==> src/rtl/pc_seq.sv <==
// Program counter sequencer: jump/call/return/increment with a LIFO return stack.
// Optional stack-fault trap with freeze is enabled by defining PC_SEQ_TRAP_EN.
module pc_seq #(
    parameter int unsigned AW       = 4,
    parameter int unsigned SD       = 4,
    parameter logic [AW-1:0] RST_ADDR = '0
) (
    input  logic                     clk,
    input  logic                     rst_n,
    input  logic                     en,
    input  logic                     load_n,
    input  logic [AW-1:0]            in,
    input  logic                     call,
    input  logic                     ret,
    output logic [AW-1:0]            out_addr,
    output logic [$clog2(SD+1)-1:0]  level,
    output logic                     full,
    output logic                     empty,
    output logic                     err
);

    localparam int unsigned LW    = $clog2(SD + 1);
    localparam int unsigned IW    = (SD > 1) ? $clog2(SD) : 1;
    localparam int unsigned DEPTH = 2 ** IW;

    // Return stack storage; entries at or above level are never read.
    logic [AW-1:0] stack [DEPTH];

    logic [AW-1:0] pc_nxt;
    logic [LW-1:0] lvl_nxt;
    logic          err_nxt;
    logic          push;
    logic [AW-1:0] pc_inc;
    logic [IW-1:0] push_idx;
    logic [IW-1:0] pop_idx;

    assign pc_inc   = AW'(out_addr + 1'b1);
    assign push_idx = IW'(level);
    assign pop_idx  = IW'(level - 1'b1);

    // Next-state selection in priority order: jump, call, return, increment.
    always_comb begin
        pc_nxt  = out_addr;
        lvl_nxt = level;
        err_nxt = err;
        push    = 1'b0;
        if (en && !err) begin
            if (!load_n) begin
                pc_nxt = in;
            end else if (call) begin
                if (!full) begin
                    push    = 1'b1;
                    lvl_nxt = LW'(level + 1'b1);
                    pc_nxt  = in;
                end else begin
`ifdef PC_SEQ_TRAP_EN
                    err_nxt = 1'b1;
`else
                    pc_nxt  = in;
`endif
                end
            end else if (ret) begin
                if (!empty) begin
                    pc_nxt  = stack[pop_idx];
                    lvl_nxt = LW'(level - 1'b1);
                end else begin
`ifdef PC_SEQ_TRAP_EN
                    err_nxt = 1'b1;
`else
                    pc_nxt  = pc_inc;
`endif
                end
            end else begin
                pc_nxt = pc_inc;
            end
        end
    end

    // PC, level and registered level decodes.
    always_ff @(posedge clk or negedge rst_n) begin
        if (!rst_n) begin
            out_addr <= RST_ADDR;
            level    <= '0;
            full     <= 1'b0;
            empty    <= 1'b1;
        end else begin
            out_addr <= pc_nxt;
            level    <= lvl_nxt;
            full     <= (lvl_nxt == LW'(SD));
            empty    <= (lvl_nxt == '0);
        end
    end

`ifdef PC_SEQ_TRAP_EN
    // Sticky fault flag; once set it also freezes all sequencing state.
    always_ff @(posedge clk or negedge rst_n) begin
        if (!rst_n) begin
            err <= 1'b0;
        end else begin
            err <= err_nxt;
        end
    end
`else
    assign err = 1'b0;
`endif

    // Stack contents need no reset.
    always_ff @(posedge clk) begin
        if (push) begin
            stack[push_idx] <= pc_inc;
        end
    end

endmodule

==> config.mk <==
export PLATFORM = ihp-sg13g2
export DESIGN_NAME = pc_seq
export DESIGN_NICKNAME = d
export VERILOG_FILES = /design/src/rtl/pc_seq.sv
export SDC_FILE = /design/constraint.sdc
export NUM_CORES = 1
export LEC_CHECK = 0
export BUFFER_PORTS_ARGS = -buffer_cell sg13g2_buf_2
export CAP_MARGIN = 20
export CELL_PAD_IN_SITES_DETAIL_PLACEMENT = 0
export CELL_PAD_IN_SITES_GLOBAL_PLACEMENT = 1
export CORE_MARGIN = 20
export CORE_UTILIZATION = 45
export DETAILED_ROUTE_END_ITERATION = 7
export GPL_ROUTABILITY_DRIVEN = 1
export PLACE_DENSITY_LB_ADDON = 0.1
export SLEW_MARGIN = 20
export SYNTH_ARGS = -nofsm -noshare
export SYNTH_HDL_FRONTEND = slang
export SYNTH_SLANG_ARGS = --single-unit
==> constraint.sdc <==
create_clock -name clk -period 1.3 [get_ports clk]
set_clock_uncertainty 0.2 [all_clocks]
set_input_delay 0.065 -clock clk [delete_from_list [all_inputs] [get_ports clk]]
set_output_delay 0.065 -clock clk [all_outputs]
set_load 0.02 [all_outputs]
==> ihp-sg13g2_excerpts/config.mk <==
# From ihp-sg13g2/config.mk (excerpt)
# The design's config.mk overrides what is set with ?=.
export DONT_USE_CELLS += \
sg13g2_lgcp_1 \
sg13g2_sighold \
sg13g2_slgcp_1 \
sg13g2_dfrbp_2
export IO_PLACER_V ?= Metal2
export IO_PLACER_H ?= Metal3
export CORE_MARGIN ?= 17.5
export PLACE_DENSITY ?= 0.65
export MIN_ROUTING_LAYER    ?= Metal2
export MAX_ROUTING_LAYER    ?= Metal5
==> ihp-sg13g2_excerpts/tech.lef <==
# From ihp-sg13g2/lef/sg13g2_tech.lef (excerpt)
LAYER Metal1
  TYPE ROUTING ;
  DIRECTION HORIZONTAL ;
  PITCH 0.42 ;
  WIDTH 0.16 ;
END Metal1
LAYER Metal2
  TYPE ROUTING ;
  DIRECTION VERTICAL ;
  PITCH 0.48 ;
  WIDTH 0.20 ;
END Metal2
LAYER Metal3
  TYPE ROUTING ;
  DIRECTION HORIZONTAL ;
  PITCH 0.42 ;
  WIDTH 0.20 ;
END Metal3
LAYER Metal4
  TYPE ROUTING ;
  DIRECTION VERTICAL ;
  PITCH 0.48 ;
  WIDTH 0.20 ;
END Metal4
LAYER Metal5
  TYPE ROUTING ;
  DIRECTION HORIZONTAL ;
  PITCH 0.42 ;
  WIDTH 0.20 ;
END Metal5
# From ihp-sg13g2/lef/sg13g2_stdcell.lef (excerpt)
SITE CoreSite
  CLASS CORE ;
  SIZE 0.48 BY 3.78 ;
END CoreSite
==> ihp-sg13g2_excerpts/setRC.tcl <==
# From ihp-sg13g2/setRC.tcl (excerpt)
# kohm/um and pF/um, for estimates until the routed wires are extracted.
set_layer_rc -layer Metal2 -resistance 2.53519E-03 -capacitance 1.69121E-04
set_layer_rc -layer Metal3 -resistance 1.54329E-03 -capacitance 1.82832E-04
set_layer_rc -layer Metal4 -resistance 6.31424E-04 -capacitance 1.66454E-04
set_layer_rc -layer Metal5 -resistance 6.84051E-04 -capacitance 8.57431E-05
set_wire_rc -signal -resistance 2.07259E-03 -capacitance 1.73072E-04
set_wire_rc -clock -resistance 2.48603E-03 -capacitance 1.44812E-04
==> ihp-sg13g2_excerpts/cells.lib <==
/* An excerpt, not the whole library; the values are those that the flow read. Cells: for some kinds
   of gate, the type with the most instances after synthesis. Some cells of the worst setup path
   after layout are included. Delay tables are given for some arcs of that path. Of an arc's
   conditions, only those that set its delay on the path are kept. Further tables are examples, with
   their first few index points only. Other cells, attributes and tables are omitted. */
/* ihp-sg13g2/lib/sg13g2_stdcell_typ_1p20V_25C.lib */
library (sg13g2_stdcell_typ_1p20V_25C) {
  delay_model : table_lookup;
  capacitive_load_unit (1,pf);
  leakage_power_unit : "1pW";
  time_unit : "1ns";
  voltage_unit : "1V";
  input_threshold_pct_fall : 50;
  input_threshold_pct_rise : 50;
  nom_temperature : 25;
  nom_voltage : 1.2;
  output_threshold_pct_fall : 50;
  output_threshold_pct_rise : 50;
  slew_lower_threshold_pct_fall : 20;
  slew_lower_threshold_pct_rise : 20;
  slew_upper_threshold_pct_fall : 80;
  slew_upper_threshold_pct_rise : 80;
  operating_conditions (sg13g2_stdcell_typ_1p20V_25C) {
    process : 1;
    temperature : 25;
    voltage : 1.2;
  }
  lu_table_template (TIMING_DELAY_7x7ds1) {
    variable_1 : input_net_transition;
    variable_2 : total_output_net_capacitance;
  }
  power_lut_template (passive_POWER_7x1ds1) {
    variable_1 : input_transition_time;
  }
  cell (sg13g2_a21oi_1) {
    area : 9.072;
    cell_leakage_power : 114.477;
    pin (Y) {
      direction : "output";
      function : "!((A1*A2)+B1)";
    }
    pin (A1) {
      direction : "input";
      capacitance : 0.00301392;
      rise_capacitance : 0.00298592;
      fall_capacitance : 0.00304192;
    }
    pin (A2) {
      direction : "input";
      capacitance : 0.00304949;
      rise_capacitance : 0.00309582;
      fall_capacitance : 0.00300316;
    }
    pin (B1) {
      direction : "input";
      capacitance : 0.00287829;
      rise_capacitance : 0.0029488;
      fall_capacitance : 0.00280779;
    }
  }
  cell (sg13g2_and4_1) {
    area : 14.5152;
    pin (X) {
      direction : "output";
      function : "(A*B*C*D)";
      timing () {
        related_pin : "C";
        timing_sense : positive_unate;
        timing_type : combinational;
        cell_rise (TIMING_DELAY_7x7ds1) {
          index_1 ("0.0186, 0.0966, 0.174, 0.3294, 0.6408, 1.263, 2.5074");
          index_2 ("0.001, 0.0234, 0.039, 0.0648, 0.108, 0.18, 0.3");
          values ( \
            "0.135677, 0.218892, 0.264012, 0.336482, 0.456441, 0.65585, 0.988265", \
            "0.163985, 0.247489, 0.292928, 0.36531, 0.48539, 0.684994, 1.01794", \
            "0.185561, 0.270213, 0.315775, 0.388469, 0.508559, 0.708161, 1.04128", \
            "0.219531, 0.307341, 0.353256, 0.42628, 0.546785, 0.74646, 1.07889", \
            "0.270197, 0.363509, 0.410133, 0.483019, 0.603446, 0.803371, 1.13614", \
            "0.337828, 0.445484, 0.495133, 0.56716, 0.688023, 0.887675, 1.21953", \
            "0.431613, 0.562597, 0.6174, 0.694354, 0.817206, 1.01706, 1.35046" \
          );
        }
      }
    }
    pin (A) {
      direction : "input";
      capacitance : 0.00236977;
      rise_capacitance : 0.0023564;
      fall_capacitance : 0.00238314;
    }
    pin (B) {
      direction : "input";
      capacitance : 0.00249579;
      rise_capacitance : 0.00253026;
      fall_capacitance : 0.00246131;
    }
    pin (C) {
      direction : "input";
      capacitance : 0.00249119;
      rise_capacitance : 0.00253497;
      fall_capacitance : 0.00244741;
    }
    pin (D) {
      direction : "input";
      capacitance : 0.00249915;
      rise_capacitance : 0.00255237;
      fall_capacitance : 0.00244592;
    }
  }
  cell (sg13g2_dfrbpq_1) {
    area : 48.9888;
    cell_leakage_power : 510.516;
    pin (Q) {
      direction : "output";
      function : "IQ";
    }
    pin (CLK) {
      direction : "input";
      capacitance : 0.00276968;
      rise_capacitance : 0.00296935;
      fall_capacitance : 0.00253673;
      internal_power () {
        rise_power (passive_POWER_7x1ds1) {
          index_1 ("0.0186, 0.0966, 0.174");
          values ( \
            "0.0110468, 0.0106605, 0.0106869" \
          );
        }
      }
    }
    pin (D) {
      direction : "input";
      capacitance : 0.00141962;
      rise_capacitance : 0.00140953;
      fall_capacitance : 0.00142972;
    }
    pin (RESET_B) {
      direction : "input";
      capacitance : 0.00508666;
      rise_capacitance : 0.00509659;
      fall_capacitance : 0.00507838;
    }
    ff (IQ,IQN) {
      clear : "RESET_B'";
      clocked_on : "CLK";
      next_state : "D";
    }
  }
  cell (sg13g2_dlygate4sd3_1) {
    area : 16.3296;
    pin (X) {
      direction : "output";
      function : "A";
      timing () {
        related_pin : "A";
        timing_sense : positive_unate;
        timing_type : combinational;
        cell_rise (TIMING_DELAY_7x7ds1) {
          index_1 ("0.0186, 0.0966, 0.174, 0.3294, 0.6408, 1.263, 2.5074");
          index_2 ("0.001, 0.0234, 0.039, 0.0648, 0.108, 0.18, 0.3");
          values ( \
            "0.345051, 0.422955, 0.467798, 0.540285, 0.660611, 0.859992, 1.19218", \
            "0.385669, 0.463611, 0.508373, 0.581009, 0.70106, 0.900757, 1.23277", \
            "0.415674, 0.493533, 0.53849, 0.610883, 0.731079, 0.930462, 1.26296", \
            "0.461351, 0.539393, 0.584227, 0.656789, 0.776793, 0.976513, 1.30874", \
            "0.528205, 0.60632, 0.651133, 0.723748, 0.843957, 1.04332, 1.37549", \
            "0.623385, 0.701443, 0.746487, 0.818748, 0.938895, 1.13876, 1.4709", \
            "0.743936, 0.822147, 0.867085, 0.939523, 1.05976, 1.25922, 1.59155" \
          );
        }
      }
    }
    pin (A) {
      direction : "input";
      capacitance : 0.00150175;
      rise_capacitance : 0.00148316;
      fall_capacitance : 0.00152035;
    }
  }
  cell (sg13g2_mux2_1) {
    area : 18.144;
    cell_leakage_power : 246.339;
    pin (X) {
      direction : "output";
      function : "(!S*A0)+(S*A1)";
      timing () {
        related_pin : "S";
        timing_sense : negative_unate;
        timing_type : combinational;
        when : "(A0 * !A1)";
        cell_fall (TIMING_DELAY_7x7ds1) {
          index_1 ("0.0186, 0.0966, 0.174, 0.3294, 0.6408, 1.263, 2.5074");
          index_2 ("0.001, 0.0234, 0.039, 0.0648, 0.108, 0.18, 0.3");
          values ( \
            "0.138607, 0.204684, 0.240811, 0.299048, 0.395457, 0.555442, 0.821987", \
            "0.171992, 0.237997, 0.274246, 0.332492, 0.428918, 0.58914, 0.855724", \
            "0.193266, 0.259153, 0.295551, 0.353757, 0.450214, 0.610351, 0.876965", \
            "0.223782, 0.289763, 0.326061, 0.384371, 0.480781, 0.640974, 0.90745", \
            "0.268417, 0.334422, 0.370815, 0.429111, 0.525507, 0.685743, 0.952196", \
            "0.330238, 0.396961, 0.433315, 0.491585, 0.588106, 0.748273, 1.01484", \
            "0.412935, 0.481315, 0.517845, 0.576458, 0.672935, 0.833431, 1.0999" \
          );
        }
      }
    }
    pin (A0) {
      direction : "input";
      capacitance : 0.00278055;
      rise_capacitance : 0.00282301;
      fall_capacitance : 0.00273808;
    }
    pin (A1) {
      direction : "input";
      capacitance : 0.00288461;
      rise_capacitance : 0.0029269;
      fall_capacitance : 0.00284232;
    }
    pin (S) {
      direction : "input";
      capacitance : 0.00505031;
      rise_capacitance : 0.00509659;
      fall_capacitance : 0.00500403;
    }
  }
  cell (sg13g2_nor3_1) {
    area : 9.072;
    cell_leakage_power : 95.0841;
    pin (Y) {
      direction : "output";
      function : "!(A+B+C)";
    }
    pin (A) {
      direction : "input";
      capacitance : 0.00301098;
      rise_capacitance : 0.00297013;
      fall_capacitance : 0.00305182;
    }
    pin (B) {
      direction : "input";
      capacitance : 0.00302226;
      rise_capacitance : 0.00301265;
      fall_capacitance : 0.00303188;
    }
    pin (C) {
      direction : "input";
      capacitance : 0.00289876;
      rise_capacitance : 0.00297618;
      fall_capacitance : 0.00282134;
    }
  }
  cell (sg13g2_o21ai_1) {
    area : 9.072;
    cell_leakage_power : 126.64;
    pin (Y) {
      direction : "output";
      function : "!((A1+A2)*B1)";
    }
    pin (A1) {
      direction : "input";
      capacitance : 0.00337155;
      rise_capacitance : 0.00346418;
      fall_capacitance : 0.00327892;
    }
    pin (A2) {
      direction : "input";
      capacitance : 0.0033406;
      rise_capacitance : 0.00352754;
      fall_capacitance : 0.00315366;
    }
    pin (B1) {
      direction : "input";
      capacitance : 0.00320963;
      rise_capacitance : 0.00329962;
      fall_capacitance : 0.00311964;
    }
  }
}
# ---- Yosys cells after proc, flatten, opt, wreduce, memory -nomap -nowiden
# Memory sizes are Yosys's and may differ from the RTL's.
# Index checks and enable logic that the tools add are counted.
dict set report totals {
  reg_bits 9
  ramBits 16
  inputBits 10
  output_inout_bits 10
  word_cells 26
  mem_count 1
}
# memory depth width rd rd_clocked_by_memory_dff write_ports line
set memory_table {}
lappend memory_table {stack 4 4 1 0 1 27} ;# logic [AW-1:0] stack [DEPTH];
dict set report op_classes {
  n_addsub 3
  eq_ne 1
  muxes 16
  n_reduce_logical 1
}
# operator count
set op_table {}
lappend op_table {{$mux 3} 6}
lappend op_table {{$mux 4} 4}
lappend op_table {{$mux 1} 6}
lappend op_table {{$add 4x1->4 const B} 1}
lappend op_table {{$add 3x1->3 const B} 1}
lappend op_table {{$eq 3x3->1 const B} 1}
lappend op_table {{$logic_not 3->1} 1}
lappend op_table {{$sub 3x1->3 const B} 1}

# ---- Longest topological paths before layout
dict set report logic_depth {
  ltp_word 7
  ltp_mapped 5
  ltp_nobuf 4
}

# ---- Worst setup path before layout
# OpenSTA, ideal clock, no wires.
dict set report synth_timing {
  path_kind {register to register}
  startpoint {register level[1]}
  endpoint {memory stack[1][2]}
  setup_time_ns 0.123
  t_arrival_ns 0.811
  required_time_ns 0.977
  path_slack_ns 0.167
  stages_incl_launch_ff 4
  n_path_buf 1
  synth_period_minus_slack_ns 1.133
  cell_sequence {dfrbpq_1 > buf_4 > nor4_2 > mux2_1}
}
# element line
set synth_lines {}
lappend synth_lines {{start: declaration} 16} ;# output logic [$clog2(SD+1)-1:0] level,
lappend synth_lines {{start signal: assignment} 88} ;# level <= lvl_nxt;
lappend synth_lines {{end: declaration} 27}
# No word-level cell before the write port.

# ---- Worst setup path in the final report
dict set report layout_timing {
  startpoint {input port en}
  endpoint {memory stack[2][1]}
}
dict set report layout_between {
  elab_chain_len 3
}
# element line
set layout_rtl {}
lappend layout_rtl {{start: declaration} 10} ;# input logic en,
lappend layout_rtl {{$mux 1} 47} ;# if (en && !err) begin
lappend layout_rtl {{$mux 1} 109} ;# if (push) begin
lappend layout_rtl {{$mux 1 (not written as such)} 110} ;# stack[push_idx] <= pc_inc;
# Every way passes these cells.

# ---- The excerpt's cells in the synthesized netlist
# lib_cell count total_area_um2
set synth_cell_usage {}
lappend synth_cell_usage {dfrbpq_1 25 1224.7}
lappend synth_cell_usage {mux2_1 14 254.0}
lappend synth_cell_usage {a21oi_1 7 63.5}
lappend synth_cell_usage {nor3_1 7 63.5}
lappend synth_cell_usage {o21ai_1 7 63.5}
lappend synth_cell_usage {and4_1 1 14.5}
lappend synth_cell_usage {{types not in the excerpt (27)} 61 747.5}
lappend synth_cell_usage {total 122 2431.2}

# ---- Slew, load and delay along the final worst setup path
# Extracted parasitics: loads include the wires, and delays are computed at the effective capacitance, not at the whole load.
dict set report layout_launch {
  path_kind {input to register}
  port_arrival_ns 0.0650
}
# lib_cell pins edges input_wire_delay_ns in_slew_ns fanout output_load_pF arc_delay_ns out_arrival_ns
set layout_path_arcs {}
lappend layout_path_arcs {dlygate4sd3_1 A->X rise->rise 0.0001 0.0001 1 0.0057 0.3518 0.4168}
lappend layout_path_arcs {buf_2 A->X rise->rise 0.0001 0.0440 7 0.0355 0.1210 0.5379}
lappend layout_path_arcs {and2_2 A->X rise->rise 0.0005 0.0815 4 0.0167 0.1383 0.6767}
lappend layout_path_arcs {and4_1 C->X rise->rise 0.0002 0.0516 4 0.0317 0.2546 0.9314}
lappend layout_path_arcs {mux2_1 S->X rise->fall 0.0004 0.1450 1 0.0044 0.1952 1.1270}
dict set report layout_path_end {
  t_arrival_ns 1.1271
  required_time_ns 1.1767
  path_slack_ns 0.0496
}

==> results.py <==
metrics = {
    "grt": {
        "gr-total-overflow": 0,
        "antenna_found_initial": 0,
        "grt_start_max_net_pins": 9,
        "grt_pass1_wl_um": 6750,
        "track_usage_pct": 4.82,
        "grt_pass1_vias": 1113,
    },
    "final_layout": {
        "final_common_cell": "dfrbpq_1",
        "final_cell_mix": "25 x dfrbpq_1, 21 x buf_2, 16 x tiehi, 14 x mux2_1",
        "final_layout_size_suffix_gt1_share_pct": 20.0,
        "fin_nets": 184,
        "syn2layout_area_growth_pct": 20.9,
        "fin_cells": 175,
        "n_antenna_cell": 0,
        "final_cell_area_mm2": 0.00294,
    },
    "detailed_routing": {
        "vias_per_cell": 5.83,
        "drt_wl_total_um": 4170,
        "wl_per_cell_um": 23.8,
        "antenna_left": 0,
        "first_iter_violations": 36,
        "firstDrtPassIters": 4,
        "vias": 1021,
        "detail_route.drc_violations": 0,
    },
    "flow_run": {
        "drv_cap": 0,
    },
    "placed_design": {
        "port_buffers": 18,
        "post-place-cells": 158,
        "place_hpwl_um": 3190,
        "pre_cts_slack_ns": 0.126,
        "placedInstanceArea_mm2": 0.00270,
        "gp_congestion": 0.464,
    },
    "floorplanning": {
        "core-area_mm2": 0.00496,
        "die-width_um": 114,
        "io-pin-count": 20,
        "rows": 18,
        "initial_core_util_pct": 49.0,
        "die_h_um": 114,
        "nWellTaps": 0,
        "die-area_mm2": 0.0129,
    },
    "synth": {
        "synth_ff_type": "dfrbpq_1",
        "syn_avg_cell_area_um2": 19.9,
        "yosysTopAreaCell": "dfrbpq_1",
        "netlist_area_mm2": 0.00243,
        "synthCells": 122,
        "synth_top_area_share_pct": 50.4,
        "ys_warn_count": 1,
        "synthTopCellsByArea": "dfrbpq_1 50%, mux2_1 10%, mux4_1 6.3%",
        "synth-seq-cells": 25,
        "ys_types": 33,
        "ys_seq_area_share_pct": 50.4,
    },
    "power_and_ir_drop": {
        "power.total_mw": 2.81,
        "leakagePower_nw": 145,
        "p_per_area_mw_per_mm2": 957,
        "vdd_drop_max_v": 0.00716,
    },
    "timing": {
        "fin_crit_ns": 1.25,
        "drv_fanout": 0,
        "rsz0062_at_grt": "no",
        "setup_tns_ns": 0,
        "hold_violations": 0,
        "period_share_pct": 96.2,
        "tightest_slew_ns": 0.245,
        "fmax_mhz": 800,
        "setup_viol": 0,
        "slew_headroom_pct": 90.2,
        "timing.final.ws_setup_ns": 0.0496,
        "final_max_slew_viol_count": 0,
    },
    "worst_setup_path": {
        "setup.worst_path.start_class": "input pin",
        "cpLargestDelayFamily": "buffers and inverters",
        "cp.required_ns": 1.18,
        "critPathMaxStageDelay_ns": 0.35,
        "arrival_ns": 1.13,
        "worst-path-buf-inv": 2,
        "critPathKind": "in2reg",
        "cp_slowest_cell": "dlygate4sd3_1",
        "worstPathCellList": "dlygate4sd3_1 > buf_2 > and2_2 > and4_1 > mux2_1",
        "critical_path_peak_fanout": 7,
        "setup.worst_path.end_class": "register",
    },
    "clock_network": {
        "postCtsSetupBuffers": 0,
        "clkSinkCount": 25,
        "cts_tree": "built",
        "clkLatencyLatePin_ns": 0.19,
        "max-clock-path-buffers": 2,
        "clkTransAtPathRegs_ns": 0.05,
        "cts_buffers": 5,
        "clock-root-buffer": "buf_4",
        "htree_levels": 2,
    },
    "run_status": {
        "status": "finished clean",
    },
    "hold_path": {
        "hp-class": "in2reg",
    },
}
-- timing repair --
| action | CTS | global route |
|---|---|---|
| setup endpoints to repair | 0 | 4 |
| hold buffers | 9 | 0 |
| endpoints found under the hold margin | 9 | 0 |
| resized for setup | 0 | 1 |
-- per-layer routing --
metal	routed length [um]	part of all wire, %	track usage, %
Metal5	0	0	0
Metal4	55	1.3	0
Metal3	2040	49	8.10
Metal2	2080	50	11.6
-- cell families after synthesis --
| kind of cell | count (synthesis) | share of synthesized area [%] |
|---|---|---|
| simple gates | 42 | 17.6 |
| flops | 25 | 50.4 |
| compound gates | 18 | 7.16 |
| mux | 18 | 16.7 |
| buf+inv | 12 | 4.55 |
| xor+xnor | 5 | 2.99 |
| other cells | 2 | 0.597 |
-- power breakdown --
part	switching (mW)	internal, mW
Clock	0.175	0.149
Sequential	0.146	1.49
Combinational	0.392	0.462
-- metrics by stage --
stage	utilization, %	hold slack, ns
after floorplan	-	-0.0380
after global placement	54.4	0.0752
after detailed placement	54.4	0.0790
after CTS	59.2	0.0238
after global routing	59.2	0.0508
final	59.2	0.0324
-- worst reg2reg max path: stages (launching register included) --
cell and delay (ns):
dfrbpq_1 0.25, buf_2 0.17, mux4_1 0.24, nor2b_1 0.07
a21oi_1 0.08, o21ai_1 0.07
-- worst paths after layout --
check                                  from          end  slack [ns]  cells past startpoint
max in group asynchronous             rst_n  out_addr[3]        0.45                      3
min in group asynchronous             rst_n         full        0.24                      2
worst min-delay path                 load_n     level[0]        0.03                      4
worst min register to register  stack[0][0]  stack[0][0]        0.09                      2
worst max register to register     level[0]  out_addr[3]        0.11                      5
worst max-delay path                     en  stack[2][1]        0.05                      5
-- state kept, by name (all words and copies together) (netlist names) --
signal,count
level,3
full,1
stack,16
empty,1
out_addr,4
-- layout make-up --
cell class                 count  area (um2)
sequential                    25        1220
clock inverter                 3        16.3
multi-input combinational     83        1080
tie                           17         123
fill                         252        2020
clock buffer                   5        72.6
timing repair buffer          36         388
inverter                       6        32.7
-- cells in the mapped netlist (2+ instances only) --
master / count
dfrbpq_1: 25
buf_2: 2
nor3_1: 7
nor2_1: 5
nor2b_2: 2
inv_1: 6
buf_4: 2
nand3_1: 5
nand4_1: 2
mux4_1: 4
or2_1: 2
nand2b_1: 2
nor4_2: 2
xnor2_1: 4
nand3b_1: 2
a22oi_1: 2
o21ai_1: 7
a21o_1: 2
nand2_1: 6
mux2_1: 14
a21oi_1: 7
No activity file was read; power rests on OpenSTA's default activity.
